--- src/rtl/pipe_hazard_ctrl.sv ---
// pipe_hazard_ctrl: five-stage pipeline stall/flush control for load-use hazards, taken branches and data-memory waits
module pipe_hazard_ctrl #(
  parameter int MEM_TIMEOUT = 16
) (
  input  logic        clk,
  input  logic        reset,
  input  logic [4:0]  id_rs1_i,
  input  logic [4:0]  id_rs2_i,
  input  logic [4:0]  id_ex_rd_i,
  input  logic        id_ex_mem_read_i,
  input  logic        ex_branch_taken_i,
  input  logic        dmem_req_i,
  input  logic        dmem_ready_i,
  output logic        pc_en_o,
  output logic        if_id_en_o,
  output logic        id_ex_en_o,
  output logic        ex_mem_en_o,
  output logic        if_id_flush_o,
  output logic        id_ex_flush_o,
  output logic        mem_wb_bubble_o,
  output logic        mem_err_o,
  output logic [15:0] stall_cycles_o,
  output logic [1:0]  state_o
);
  typedef enum logic [1:0] {RUN = 2'b00, MEM_WAIT = 2'b01, ERROR = 2'b10} state_e;
  state_e      state_q, state_d;
  logic [7:0]  wait_q, wait_d;
  logic        err_q, err_d;
  logic [15:0] stall_q, stall_d;
  logic        lu, mm, run, mwait, hold, dec, br, lus;
  // Hazard detection and the stage-control decode; a completing MEM_WAIT reuses the RUN decode so pending work is serviced immediately
  always_comb begin
    lu    = id_ex_mem_read_i & (id_ex_rd_i != 5'd0) & (id_ex_rd_i == id_rs1_i | id_ex_rd_i == id_rs2_i);
    mm    = dmem_req_i & ~dmem_ready_i;
    run   = state_q == RUN;
    mwait = state_q == MEM_WAIT;
    hold  = (run & mm) | (mwait & ~dmem_ready_i) | (state_q == ERROR);
    dec   = (run & ~mm) | (mwait & dmem_ready_i);
    br    = dec & ex_branch_taken_i;
    lus   = dec & ~ex_branch_taken_i & lu;
    pc_en_o         = ~hold & ~lus;
    if_id_en_o      = ~hold & ~lus;
    id_ex_en_o      = ~hold;
    ex_mem_en_o     = ~hold;
    if_id_flush_o   = br;
    id_ex_flush_o   = br | lus;
    mem_wb_bubble_o = hold;
    mem_err_o       = err_q;
    stall_cycles_o  = stall_q;
    state_o         = state_q;
  end
  // Next-state logic: ready beats timeout, ERROR is left only through reset
  always_comb begin
    state_d = state_q;
    wait_d  = wait_q;
    if (run && mm) begin
      state_d = MEM_WAIT;
      wait_d  = 8'd1;
    end else if (mwait) begin
      state_d = dmem_ready_i ? RUN : (wait_q == 8'(MEM_TIMEOUT)) ? ERROR : MEM_WAIT;
      wait_d  = dmem_ready_i ? 8'd0 : wait_q + 8'd1;
    end
    err_d   = err_q | (state_d == ERROR);
    stall_d = (!pc_en_o && stall_q != 16'hFFFF) ? stall_q + 16'd1 : stall_q;
  end
  // State, wait counter, sticky error and saturating stall counter
  always_ff @(posedge clk) begin
    if (reset) begin
      state_q <= RUN;
      wait_q  <= 8'd0;
      err_q   <= 1'b0;
      stall_q <= 16'd0;
    end else begin
      state_q <= state_d;
      wait_q  <= wait_d;
      err_q   <= err_d;
      stall_q <= stall_d;
    end
  end
endmodule

--- config.mk ---
export PLATFORM = ihp-sg13g2
export DESIGN_NAME = pipe_hazard_ctrl
export DESIGN_NICKNAME = d
export VERILOG_FILES = /design/src/rtl/pipe_hazard_ctrl.sv
export SDC_FILE = /design/constraint.sdc
export NUM_CORES = 1
export LEC_CHECK = 0
export ABC_CLOCK_PERIOD_IN_PS = 2800
export BUFFER_PORTS_ARGS = -buffer_cell sg13g2_buf_1
export CAP_MARGIN = 15
export CORE_MARGIN = 22
export CORE_UTILIZATION = 50
export CTS_CLUSTER_SIZE = 6
export DETAILED_ROUTE_END_ITERATION = 6
export GPL_ROUTABILITY_DRIVEN = 0
export PLACE_DENSITY = 0.76
export SYNTH_ARGS = -nofsm -noshare
export SYNTH_HDL_FRONTEND = slang
export SYNTH_SLANG_ARGS = --single-unit
--- constraint.sdc ---
create_clock -name clk -period 2.8 [get_ports clk]
set_clock_uncertainty 0.05 [all_clocks]
set_input_delay 0.42 -clock clk [delete_from_list [all_inputs] [get_ports clk]]
set_output_delay 0.42 -clock clk [all_outputs]
set_load 0.01 [all_outputs]
==> results of run 1 <==
flip-flops by register name (all words and copies together) (netlist names):
register / count
mem_err_o: 1
stall_cycles_o: 16
state_o: 2
wait_q: 8
routing by layer:
metal / global-route usage (%) / routed length, microns / vias to the layer above
Metal3: 7.95 / 2460 / 18
Metal5: 0 / 0 / -
Metal1: - / - / 858
Metal2: 14.8 / 3290 / 644
Metal4: 0 / 85 / 0
synth_stat cells (all sizes together) (4+ instances only):
library cell / n / share of area [%]
nor2: 28 / 6.7
dfrbpq: 27 / 43
a21oi: 16 / 4.7
inv: 16 / 2.8
o21ai: 12 / 3.5
buf: 11 / 3.9
nand3: 11 / 3.2
nor2b: 11 / 3.2
xor2: 10 / 4.7
nand4: 8 / 2.8
a22oi: 7 / 2.4
and2: 7 / 2.1
mux2: 7 / 4.1
a21o: 6 / 2.5
and4: 6 / 2.9
nor3: 5 / 1.9
nand2: 4 / 0.94
power breakdown:
part / switching [uW] / total [uW] / internal [uW]
clock network: 83.4 / 151 / 67.3
registers: 3.28 / 527 / 524
logic: 38.4 / 62.5 / 24.1
total: 125 / 740 / 615
per-stage QoR:
step | power, uW | util, % | hold slack (ns)
after floorplan | 580 | - | 0.245
after global placement | 595 | 60.3 | 0.249
after detailed placement | 597 | 60.3 | 0.256
after CTS | 745 | 61.6 | 0.271
after global routing | 766 | 61.6 | 0.282
final | 740 | 61.6 | 0.267
final cells by class:
class	instances	area, sq um	share of cell area, %
Sequential cell	27	1320	36.3
Tie cell	27	196	5.38
Multi-Input combinational cell	150	1560	42.9
Timing Repair Buffer	55	399	11.0
Inverter	16	87.1	2.39
Clock buffer	5	72.6	1.99
Clock inverter	1	5.44	0.149
worst max path at each step:
stage / startpoint / to / slack (ns)
floorplan: id_ex_rd_i[4] / pc_en_o / 1.14
global placement: id_ex_rd_i[0] / stall_cycles_o[10] / 0.94
detailed placement: id_ex_rd_i[2] / stall_cycles_o[10] / 0.86
CTS: id_ex_rd_i[2] / pc_en_o / 1.05
global route: id_ex_rd_i[2] / stall_cycles_o[10] / 0.91
finish: id_ex_rd_i[2] / stall_cycles_o[10] / 1.05
worst max-delay path: cells and delay by family:
kind / cells / cell delay (ns)
AND/OR/NAND/NOR: 2 / 0.26
AO/OA/AOI/OAI: 2 / 0.34
buffers and inverters: 3 / 0.46
XOR/XNOR: 1 / 0.13
multiplexers: 1 / 0.15
cell families (layout without fill, tap and decap cells):
family                 Yosys count  count (layout)  share of synthesized area [%]
XOR/XNOR                        10              10                           4.68
flip-flops                      27              27                           42.7
AO/OA/AOI/OAI                   43              43                           14.0
buffers and inverters           27              77                           6.73
other                            1              27                          0.234
AND/OR/NAND/NOR                 90              90                           27.6
multiplexers                     7               7                           4.10
placed cells by master (no fill, tap or decap), types with 10 or more instances in the layout:
cell type	netlist	routed
sg13g2_a21oi_1	16	16
sg13g2_buf_1	7	55
sg13g2_dfrbpq_1	27	27
sg13g2_inv_1	16	17
sg13g2_nand3_1	11	11
sg13g2_nor2_1	27	27
sg13g2_nor2b_1	11	11
sg13g2_o21ai_1	12	12
sg13g2_tiehi	1	27
sg13g2_xor2_1	10	10
==> flow_metrics.env, run 1 <==
export IMPL_number_of_buffers_created_by_cts=5
export IMPL_yosysWarnings=1
export IMPL_hold_violations=0
export IMPL_start_util_pct=52.4
export IMPL_dp_worst_setup_slack_ns=0.856
export IMPL_pwr_dens_nw_per_um2=203
export IMPL_worst_r2r_path_depth=8
export IMPL_detail_route_wirelength_microns=5830
export IMPL_min_delay_start="stall_cycles_o[14]"
export IMPL_static_leakage_power_uw=0.152
export IMPL_clock_sink_count=27
export IMPL_viasPerCell=5.41
export IMPL_post_route_min_period_ns=1.75
export IMPL_critical_path_max_stage_delay_ns=0.24
export IMPL_vias=1520
export IMPL_global_route_overflow_total=0
export IMPL_detail_route_antenna_nets=0
export IMPL_outcome="finished clean"
export IMPL_cts_hold_buffers=0
export IMPL_design_portCount=47
export IMPL_std_cell_rows=20
export IMPL_grt_start_max_net_pins=9
export IMPL_die_area_sq_um=15100
export IMPL_avgSynthCellArea_sq_um=15.1
export IMPL_total_track_usage_pct=5.47
export IMPL_design_area_sq_um=3650
export IMPL_ys_seq_elements=27
export IMPL_yosys_most_used_dff="sg13g2_dfrbpq_1"
export IMPL_critical_path_arrival_ns=1.78
export IMPL_max_slew_margin_rel_pct=89.8
export IMPL_detailed_routing_iterations_pass_1=4
export IMPL_timing_rr_start="state_o[0]"
export IMPL_worstPathMaxFanout=8
export IMPL_peak_freq_ghz=0.572
export IMPL_number_of_antenna_violations_at_the_first_check_in_global_routing=0
export IMPL_crit_path_end_kind="flop"
export IMPL_n_antenna_cell=0
export IMPL_holdCritPathClass="reg -> reg"
export IMPL_cpMaxStageDelayCell="sg13g2_o21ai_1"
export IMPL_timing_final_max_slew_violations=0
export IMPL_numPlacedInstances=275
export IMPL_timing_critical_path_required_ns=2.83
export IMPL_totalNegativeSetupSlack_ns=0
export IMPL_clk_latency_ns=0.20
export IMPL_timing_final_setup_violations=0
export IMPL_final_min_period_over_clock_period_pct=62.5
export IMPL_postPlaceCellArea_sq_um=3570
export IMPL_hpwlAfterDp_microns=4650
export IMPL_htree_levels=2
export IMPL_syn_cell_area_sq_um=3100
export IMPL_type_of_the_setup_path_with_the_least_slack="in -> reg"
export IMPL_ctsRootBufferMaster="sg13g2_buf_4"
export IMPL_worst_pin_slew_ns=0.256
export IMPL_core_area_sq_um=5910
export IMPL_ir_worst_vdd_uv=1350
export IMPL_filler_cell_count=330
export IMPL_cts_post_setup_buffers_inserted=0
export IMPL_cts_clk_slew_worst_paths_ns=0.05
export IMPL_min_delay_path_depth=2
export IMPL_ys_types=32
export IMPL_clock_tree_buffer_depth=2
export IMPL_tritoncts="built"
export IMPL_portBuffers=46
export IMPL_first_iter_violations=66
export IMPL_area_growth_synth_to_final_pct=17.6
export IMPL_wire_length_of_the_first_global_routing_pass_microns=9580
export IMPL_cts_repair_resized=0
export IMPL_die_y_microns=123
export IMPL_grt_setup_unrepaired="no"
export IMPL_crit_reg2reg_capture="stall_cycles_o[10]"
export IMPL_seq_area_frac_synth_pct=42.7
export IMPL_cp_start_kind="input pin"
export IMPL_grt_pass1_vias=1585
export IMPL_floorplan_tapcells=0
export IMPL_critical_path_top_cell_by_count="sg13g2_buf_1"
export IMPL_die_width_microns=123
export IMPL_post_drt_wl_per_cell_microns=20.8
export IMPL_post_layout_nonfiller_instances=281
export IMPL_hold_end="stall_cycles_o[14]"
export IMPL_nets=303
export IMPL_timing_max_cap_violations=0
export IMPL_synth_cells=205
export IMPL_cell_by_cell_trace_of_the_critical_path="buf_1 -> xor2_1 -> nor3_2 -> a22oi_1 -> o21ai_1 -> buf_1 -> buf_1 -> nand4_1 -> mux2_1"
export IMPL_proportion_of_layout_cells_with_a_drive_suffix_above_1_pct=3.91
export IMPL_reg2reg_slack_ns=1.13
export IMPL_drc=0
export IMPL_worst_slack_ns=1.05
export IMPL_fanout_violations=0
Power figures use the tool's default switching activity.
==> run 2: changes to the inputs <==
- ABC_CLOCK_PERIOD_IN_PS: 2800 -> 1600
- CORE_UTILIZATION: 50 -> 49
- PLACE_DENSITY: 0.76 -> 0.78
- clock period: 2.8 -> 1.6 ns (I/O delays scaled with it)
==> run 2 against run 1 <==
Flip-flop and latch count is the same. Critical endpoint is now if_id_en_o. Critical path type is now reg -> out. Sequential share of layout area shrank 0.48 points. Clock power grew 74%. Core utilization grew 0.071 points. Critical path depth shrank 2. Total power grew 76%. Count of clock-buffer cells in the layout is the same.
==> flow_metrics.env, run 2 (synthesis gave the netlist of run 1 again) <==
export IMPL_grt_pass1_vias=1618
export IMPL_viasPerCell=5.45
export IMPL_post_drt_wl_per_cell_microns=20.6
export IMPL_post_route_min_period_ns=1.44
export IMPL_die_y_microns=124
export IMPL_timing_final_max_slew_violations=0
export IMPL_detail_route_wirelength_microns=5830
export IMPL_largest_register_ffs=16
export IMPL_fanout_violations=0
export IMPL_timing_max_cap_violations=0
export IMPL_proportion_of_layout_cells_with_a_drive_suffix_above_1_pct=4.95
export IMPL_hold_end="stall_cycles_o[14]"
export IMPL_htree_levels=2
export IMPL_worst_r2r_path_depth=8
export IMPL_number_of_buffers_created_by_cts=5
export IMPL_dp_worst_setup_slack_ns=0.110
export IMPL_design_area_sq_um=3690
export IMPL_holdCritPathClass="reg -> reg"
export IMPL_crit_path_end_kind="output pin"
export IMPL_tritoncts="built"
export IMPL_number_of_antenna_violations_at_the_first_check_in_global_routing=0
export IMPL_cts_post_setup_buffers_inserted=0
export IMPL_outcome="finished clean"
export IMPL_max_slew_margin_rel_pct=90.5
export IMPL_design_portCount=47
export IMPL_most_common_layout_cells="sg13g2_buf_1 (54), sg13g2_nor2_1 (27), sg13g2_dfrbpq_1 (27), sg13g2_tiehi (27), sg13g2_inv_1 (17)"
export IMPL_nets=305
export IMPL_vias=1541
export IMPL_most_common_library_cell_in_the_layout_ignoring_fill_and_taps="sg13g2_buf_1"
export IMPL_core_area_sq_um=5990
export IMPL_reg2reg_slack_ns=0.20
export IMPL_crit_reg2reg_capture="stall_cycles_o[4]"
export IMPL_type_of_the_setup_path_with_the_least_slack="reg -> out"
export IMPL_worstPathMaxFanout=7
export IMPL_peak_freq_ghz=0.693
export IMPL_timing_final_setup_violations=0
export IMPL_ir_worst_vdd_uv=1940
export IMPL_first_iter_violations=54
export IMPL_critical_path_arrival_ns=1.15
export IMPL_cts_clk_slew_worst_paths_ns=0.05
export IMPL_finalHoldWorstSlack_ns=0.268
export IMPL_detailed_routing_iterations_pass_1=4
export IMPL_std_cell_rows=20
export IMPL_total_track_usage_pct=5.44
export IMPL_hold_violations=0
export IMPL_worst_slack_ns=0.157
export IMPL_die_width_microns=124
export IMPL_die_area_sq_um=15300
export IMPL_pwr_dens_nw_per_um2=353
export IMPL_worst_pin_slew_ns=0.238
export IMPL_min_delay_path_depth=2
export IMPL_start_util_pct=51.8
export IMPL_final_min_period_over_clock_period_pct=90.2
export IMPL_timing_rr_start="state_o[0]"
export IMPL_ctsRootBufferMaster="sg13g2_buf_4"
export IMPL_cts_repair_resized=0
export IMPL_cp_start_kind="flop"
export IMPL_grt_start_max_net_pins=9
export IMPL_clock_tree_buffer_depth=2
export IMPL_portBuffers=46
export IMPL_cts_hold_buffers=0
export IMPL_floorplan_tapcells=0
export IMPL_n_antenna_cell=0
export IMPL_wire_length_of_the_first_global_routing_pass_microns=9570
export IMPL_hpwlAfterDp_microns=4810
export IMPL_grt_setup_unrepaired="no"
export IMPL_postPlaceCellArea_sq_um=3620
export IMPL_global_route_overflow_total=0
export IMPL_clk_latency_ns=0.20
export IMPL_area_growth_synth_to_final_pct=19.1
export IMPL_static_leakage_power_uw=0.156
export IMPL_drc=0
export IMPL_totalNegativeSetupSlack_ns=0
export IMPL_timing_critical_path_required_ns=1.31
export IMPL_detail_route_antenna_nets=0
export IMPL_clock_sink_count=27
export IMPL_min_delay_start="stall_cycles_o[14]"
## run 2: changes by cell type in the layout (fill, tap and decap cells not counted)
cell,previous run,this run
sg13g2_buf_1,55,54
sg13g2_buf_8,0,2
sg13g2_buf_2,0,1
## run 2: cell type report
class | count | area, sq um
Fill cell | 327 | 2290
Inverter | 16 | 87.1
Multi-Input combinational cell | 150 | 1560
Clock inverter | 1 | 5.44
Sequential cell | 27 | 1320
Clock buffer | 5 | 72.6
Timing Repair Buffer | 57 | 448
Tie cell | 27 | 196
## run 2: critical path: stages (launching register included)
cell and delay (ns):
sg13g2_dfrbpq_1 0.24, sg13g2_nor2_2 0.10, sg13g2_o21ai_1 0.09, sg13g2_or3_1 0.16, sg13g2_o21ai_1 0.12, sg13g2_buf_8 0.12, sg13g2_inv_1 0.04, sg13g2_buf_1 0.09
## run 2: power by group
group	total, uW	switching [uW]	internal [uW]
sequential	922	5.19	917
clock	263	145	118
combinational	117	68.4	49.0
total	1300	219	1080
## run 2: worst max-delay path by stage
stage	from	endpoint	slack, ns	cells after the start
5_1_grt	state_o[0]	if_id_en_o	0.04	8
2_1_floorplan	state_o[0]	pc_en_o	0.30	9
3_3_place_gp	id_ex_rd_i[2]	stall_cycles_o[12]	0.13	9
3_5_place_dp	id_ex_rd_i[2]	stall_cycles_o[4]	0.11	9
6_report	state_o[0]	if_id_en_o	0.16	7
4_1_cts	state_o[0]	if_id_en_o	0.14	7
## run 2: metrics by stage
step / utilization [%] / power [uW] / cells
5_1_grt: 61.7 / 1350 / 283
4_1_cts: 61.7 / 1310 / 283
3_5_place_dp: 60.4 / 1050 / 277
6_report: 61.7 / 1300 / 283
2_1_floorplan: - / 1010 / 231
3_3_place_gp: 60.4 / 1050 / 277
## run 2: metal layers
layer	vias to the layer above	GRT usage, %	wire (microns)
Metal1	864	-	-
Metal2	655	13.6	2970
Metal3	22	8.75	2750
Metal4	0	0	107
Metal5	-	0	0
==> run 3: changes to the inputs <==
- CELL_PAD_IN_SITES_DETAIL_PLACEMENT: not set -> 2
- CELL_PAD_IN_SITES_GLOBAL_PLACEMENT: not set -> 2
- CORE_UTILIZATION: 49 -> 31
- PLACE_DENSITY: 0.78 -> not set
- PLACE_DENSITY_LB_ADDON: not set -> 0.1
==> run 3 against run 2 <==
Global-route usage down 0.84 points. First-iteration DRC count up 31%. Non-clock buffer count up 6. Count of clock-buffer cells in the layout unchanged. Sequential power about the same. Routed wire length up 20%. Hold slack worse by 0.0056 ns. Combinational power about the same. Flip-flop and latch count unchanged. Critical path type unchanged. Largest power group unchanged.
==> flow_metrics.env, run 3 (synthesis gave the netlist of run 1 again) <==
export IMPL_area_growth_synth_to_final_pct=19.7
export IMPL_post_route_min_period_ns=1.46
export IMPL_n_antenna_cell=0
export IMPL_vias=1559
export IMPL_hpwlAfterDp_microns=5630
export IMPL_totalPowerFinal_uw=1310
export IMPL_holdCritPathClass="reg -> reg"
export IMPL_die_area_sq_um=20700
export IMPL_register_area_sq_um=1320
export IMPL_filler_cell_count=708
export IMPL_detail_route_wirelength_microns=6970
export IMPL_number_of_antenna_violations_at_the_first_check_in_global_routing=0
export IMPL_total_track_usage_pct=4.60
export IMPL_timing_final_max_slew_violations=0
export IMPL_proportion_of_layout_cells_with_a_drive_suffix_above_1_pct=5.19
export IMPL_htree_levels=2
export IMPL_multiInputGateArea_sq_um=1560
export IMPL_min_delay_start="stall_cycles_o[14]"
export IMPL_start_util_pct=31.6
export IMPL_worstPathMaxFanout=4
export IMPL_worst_pin_slew_ns=0.282
export IMPL_most_common_library_cell_in_the_layout_ignoring_fill_and_taps="sg13g2_buf_1"
export IMPL_post_layout_nonfiller_instances=289
export IMPL_reg2reg_slack_ns=0.21
export IMPL_timing_rr_start="state_o[0]"
export IMPL_detailroute_wirelength_metal4_microns=49
export IMPL_critical_path_arrival_ns=1.17
export IMPL_most_common_layout_cells="sg13g2_buf_1 (59), sg13g2_nor2_1 (27), sg13g2_dfrbpq_1 (27), sg13g2_tiehi (27), sg13g2_inv_1 (17)"
export IMPL_timing_final_setup_violations=0
export IMPL_cts_hold_buffers=0
export IMPL_largest_register_ffs=16
export IMPL_fanout_violations=0
export IMPL_die_y_microns=144
export IMPL_cts_clk_slew_worst_paths_ns=0.05
export IMPL_clk_latency_ns=0.20
export IMPL_wire_length_of_the_first_global_routing_pass_microns=11100
export IMPL_ctsRootBufferMaster="sg13g2_buf_4"
export IMPL_peak_freq_ghz=0.684
export IMPL_dp_worst_setup_slack_ns=0.0311
export IMPL_static_leakage_power_uw=0.382
export IMPL_detail_route_antenna_nets=0
export IMPL_post_drt_wl_per_cell_microns=24.1
export IMPL_final_min_period_over_clock_period_pct=91.4
export IMPL_detailed_routing_iterations_pass_1=3
export IMPL_hold_violations=0
export IMPL_cp_start_kind="flop"
export IMPL_core_area_sq_um=9810
export IMPL_nets=311
export IMPL_tritoncts="built"
export IMPL_global_route_overflow_total=0
export IMPL_viasPerCell=5.39
export IMPL_clock_sink_count=27
export IMPL_critical_path_startpoint="state_o[0]"
export IMPL_grt_start_max_net_pins=9
export IMPL_pwr_dens_nw_per_um2=354
export IMPL_totalNegativeSetupSlack_ns=0
export IMPL_die_width_microns=144
export IMPL_floorplan_tapcells=0
export IMPL_ir_worst_vdd_uv=2630
export IMPL_drc=0
export IMPL_worst_r2r_path_depth=9
export IMPL_layout_core_utilization_pct=37.8
export IMPL_worst_slack_ns=0.138
export IMPL_outcome="finished clean"
export IMPL_number_of_buffers_created_by_cts=5
export IMPL_max_slew_margin_rel_pct=88.7
export IMPL_route_layer_metal2_wl_microns=3990
export IMPL_first_iter_violations=71
export IMPL_portBuffers=46
export IMPL_type_of_the_setup_path_with_the_least_slack="reg -> out"
export IMPL_grt_pass1_vias=1722
export IMPL_clock_tree_buffer_depth=2
export IMPL_timing_max_cap_violations=0
export IMPL_design_portCount=47
export IMPL_numPlacedInstances=279
export IMPL_metal3WireLength_microns=2930
export IMPL_std_cell_rows=26
export IMPL_timing_critical_path_required_ns=1.31
export IMPL_min_delay_path_depth=2
export IMPL_crit_path_end_kind="output pin"
-- run 3: per-stage QoR --
step	instance area, sq um	hold WS (ns)
detailed placement	3600	0.257
CTS	3680	0.273
finish	3710	0.262
floorplan	3290	0.245
global placement	3600	0.248
global route	3710	0.296
-- run 3: worst max-delay path, stage by stage (launching register included) --
cell             delay [ns]
sg13g2_dfrbpq_1        0.19
sg13g2_nor2_2          0.08
sg13g2_o21ai_1         0.08
sg13g2_or3_1           0.16
sg13g2_o21ai_1         0.17
sg13g2_buf_2           0.15
sg13g2_inv_1           0.05
sg13g2_buf_1           0.09
-- run 3: path summary, 6_finish.rpt --
kind                        end
max                  if_id_en_o
min          stall_cycles_o[14]
max reg2reg  stall_cycles_o[13]
min reg2reg  stall_cycles_o[14]
-- run 3: repair_timing --
item	CTS	global route
resized for setup	0	3
endpoints found under the setup margin	0	2
setup buffers	0	4
-- run 3: layout make-up --
type / count / area share, %
Tie cell: 27 / 5.28
Sequential cell: 27 / 35.6
Clock inverter: 1 / 0.147
Timing Repair Buffer: 63 / 12.5
Inverter: 16 / 2.35
Clock buffer: 5 / 1.96
Multi-Input combinational cell: 150 / 42.1
-- run 3: power by group --
part	switching, uW	internal (uW)
sequential	4.28	916
clock	155	118
combinational	73.3	46.4
-- run 3: layer usage --
| layer | global-route usage, % | share of wire, % | vias to the layer above |
|---|---|---|---|
| Metal1 | - | - | 875 |
| Metal2 | 11.6 | 57 | 680 |
| Metal3 | 7.19 | 42 | 4 |
| Metal4 | 0.132 | 0.70 | 0 |
| Metal5 | 0 | 0 | - |
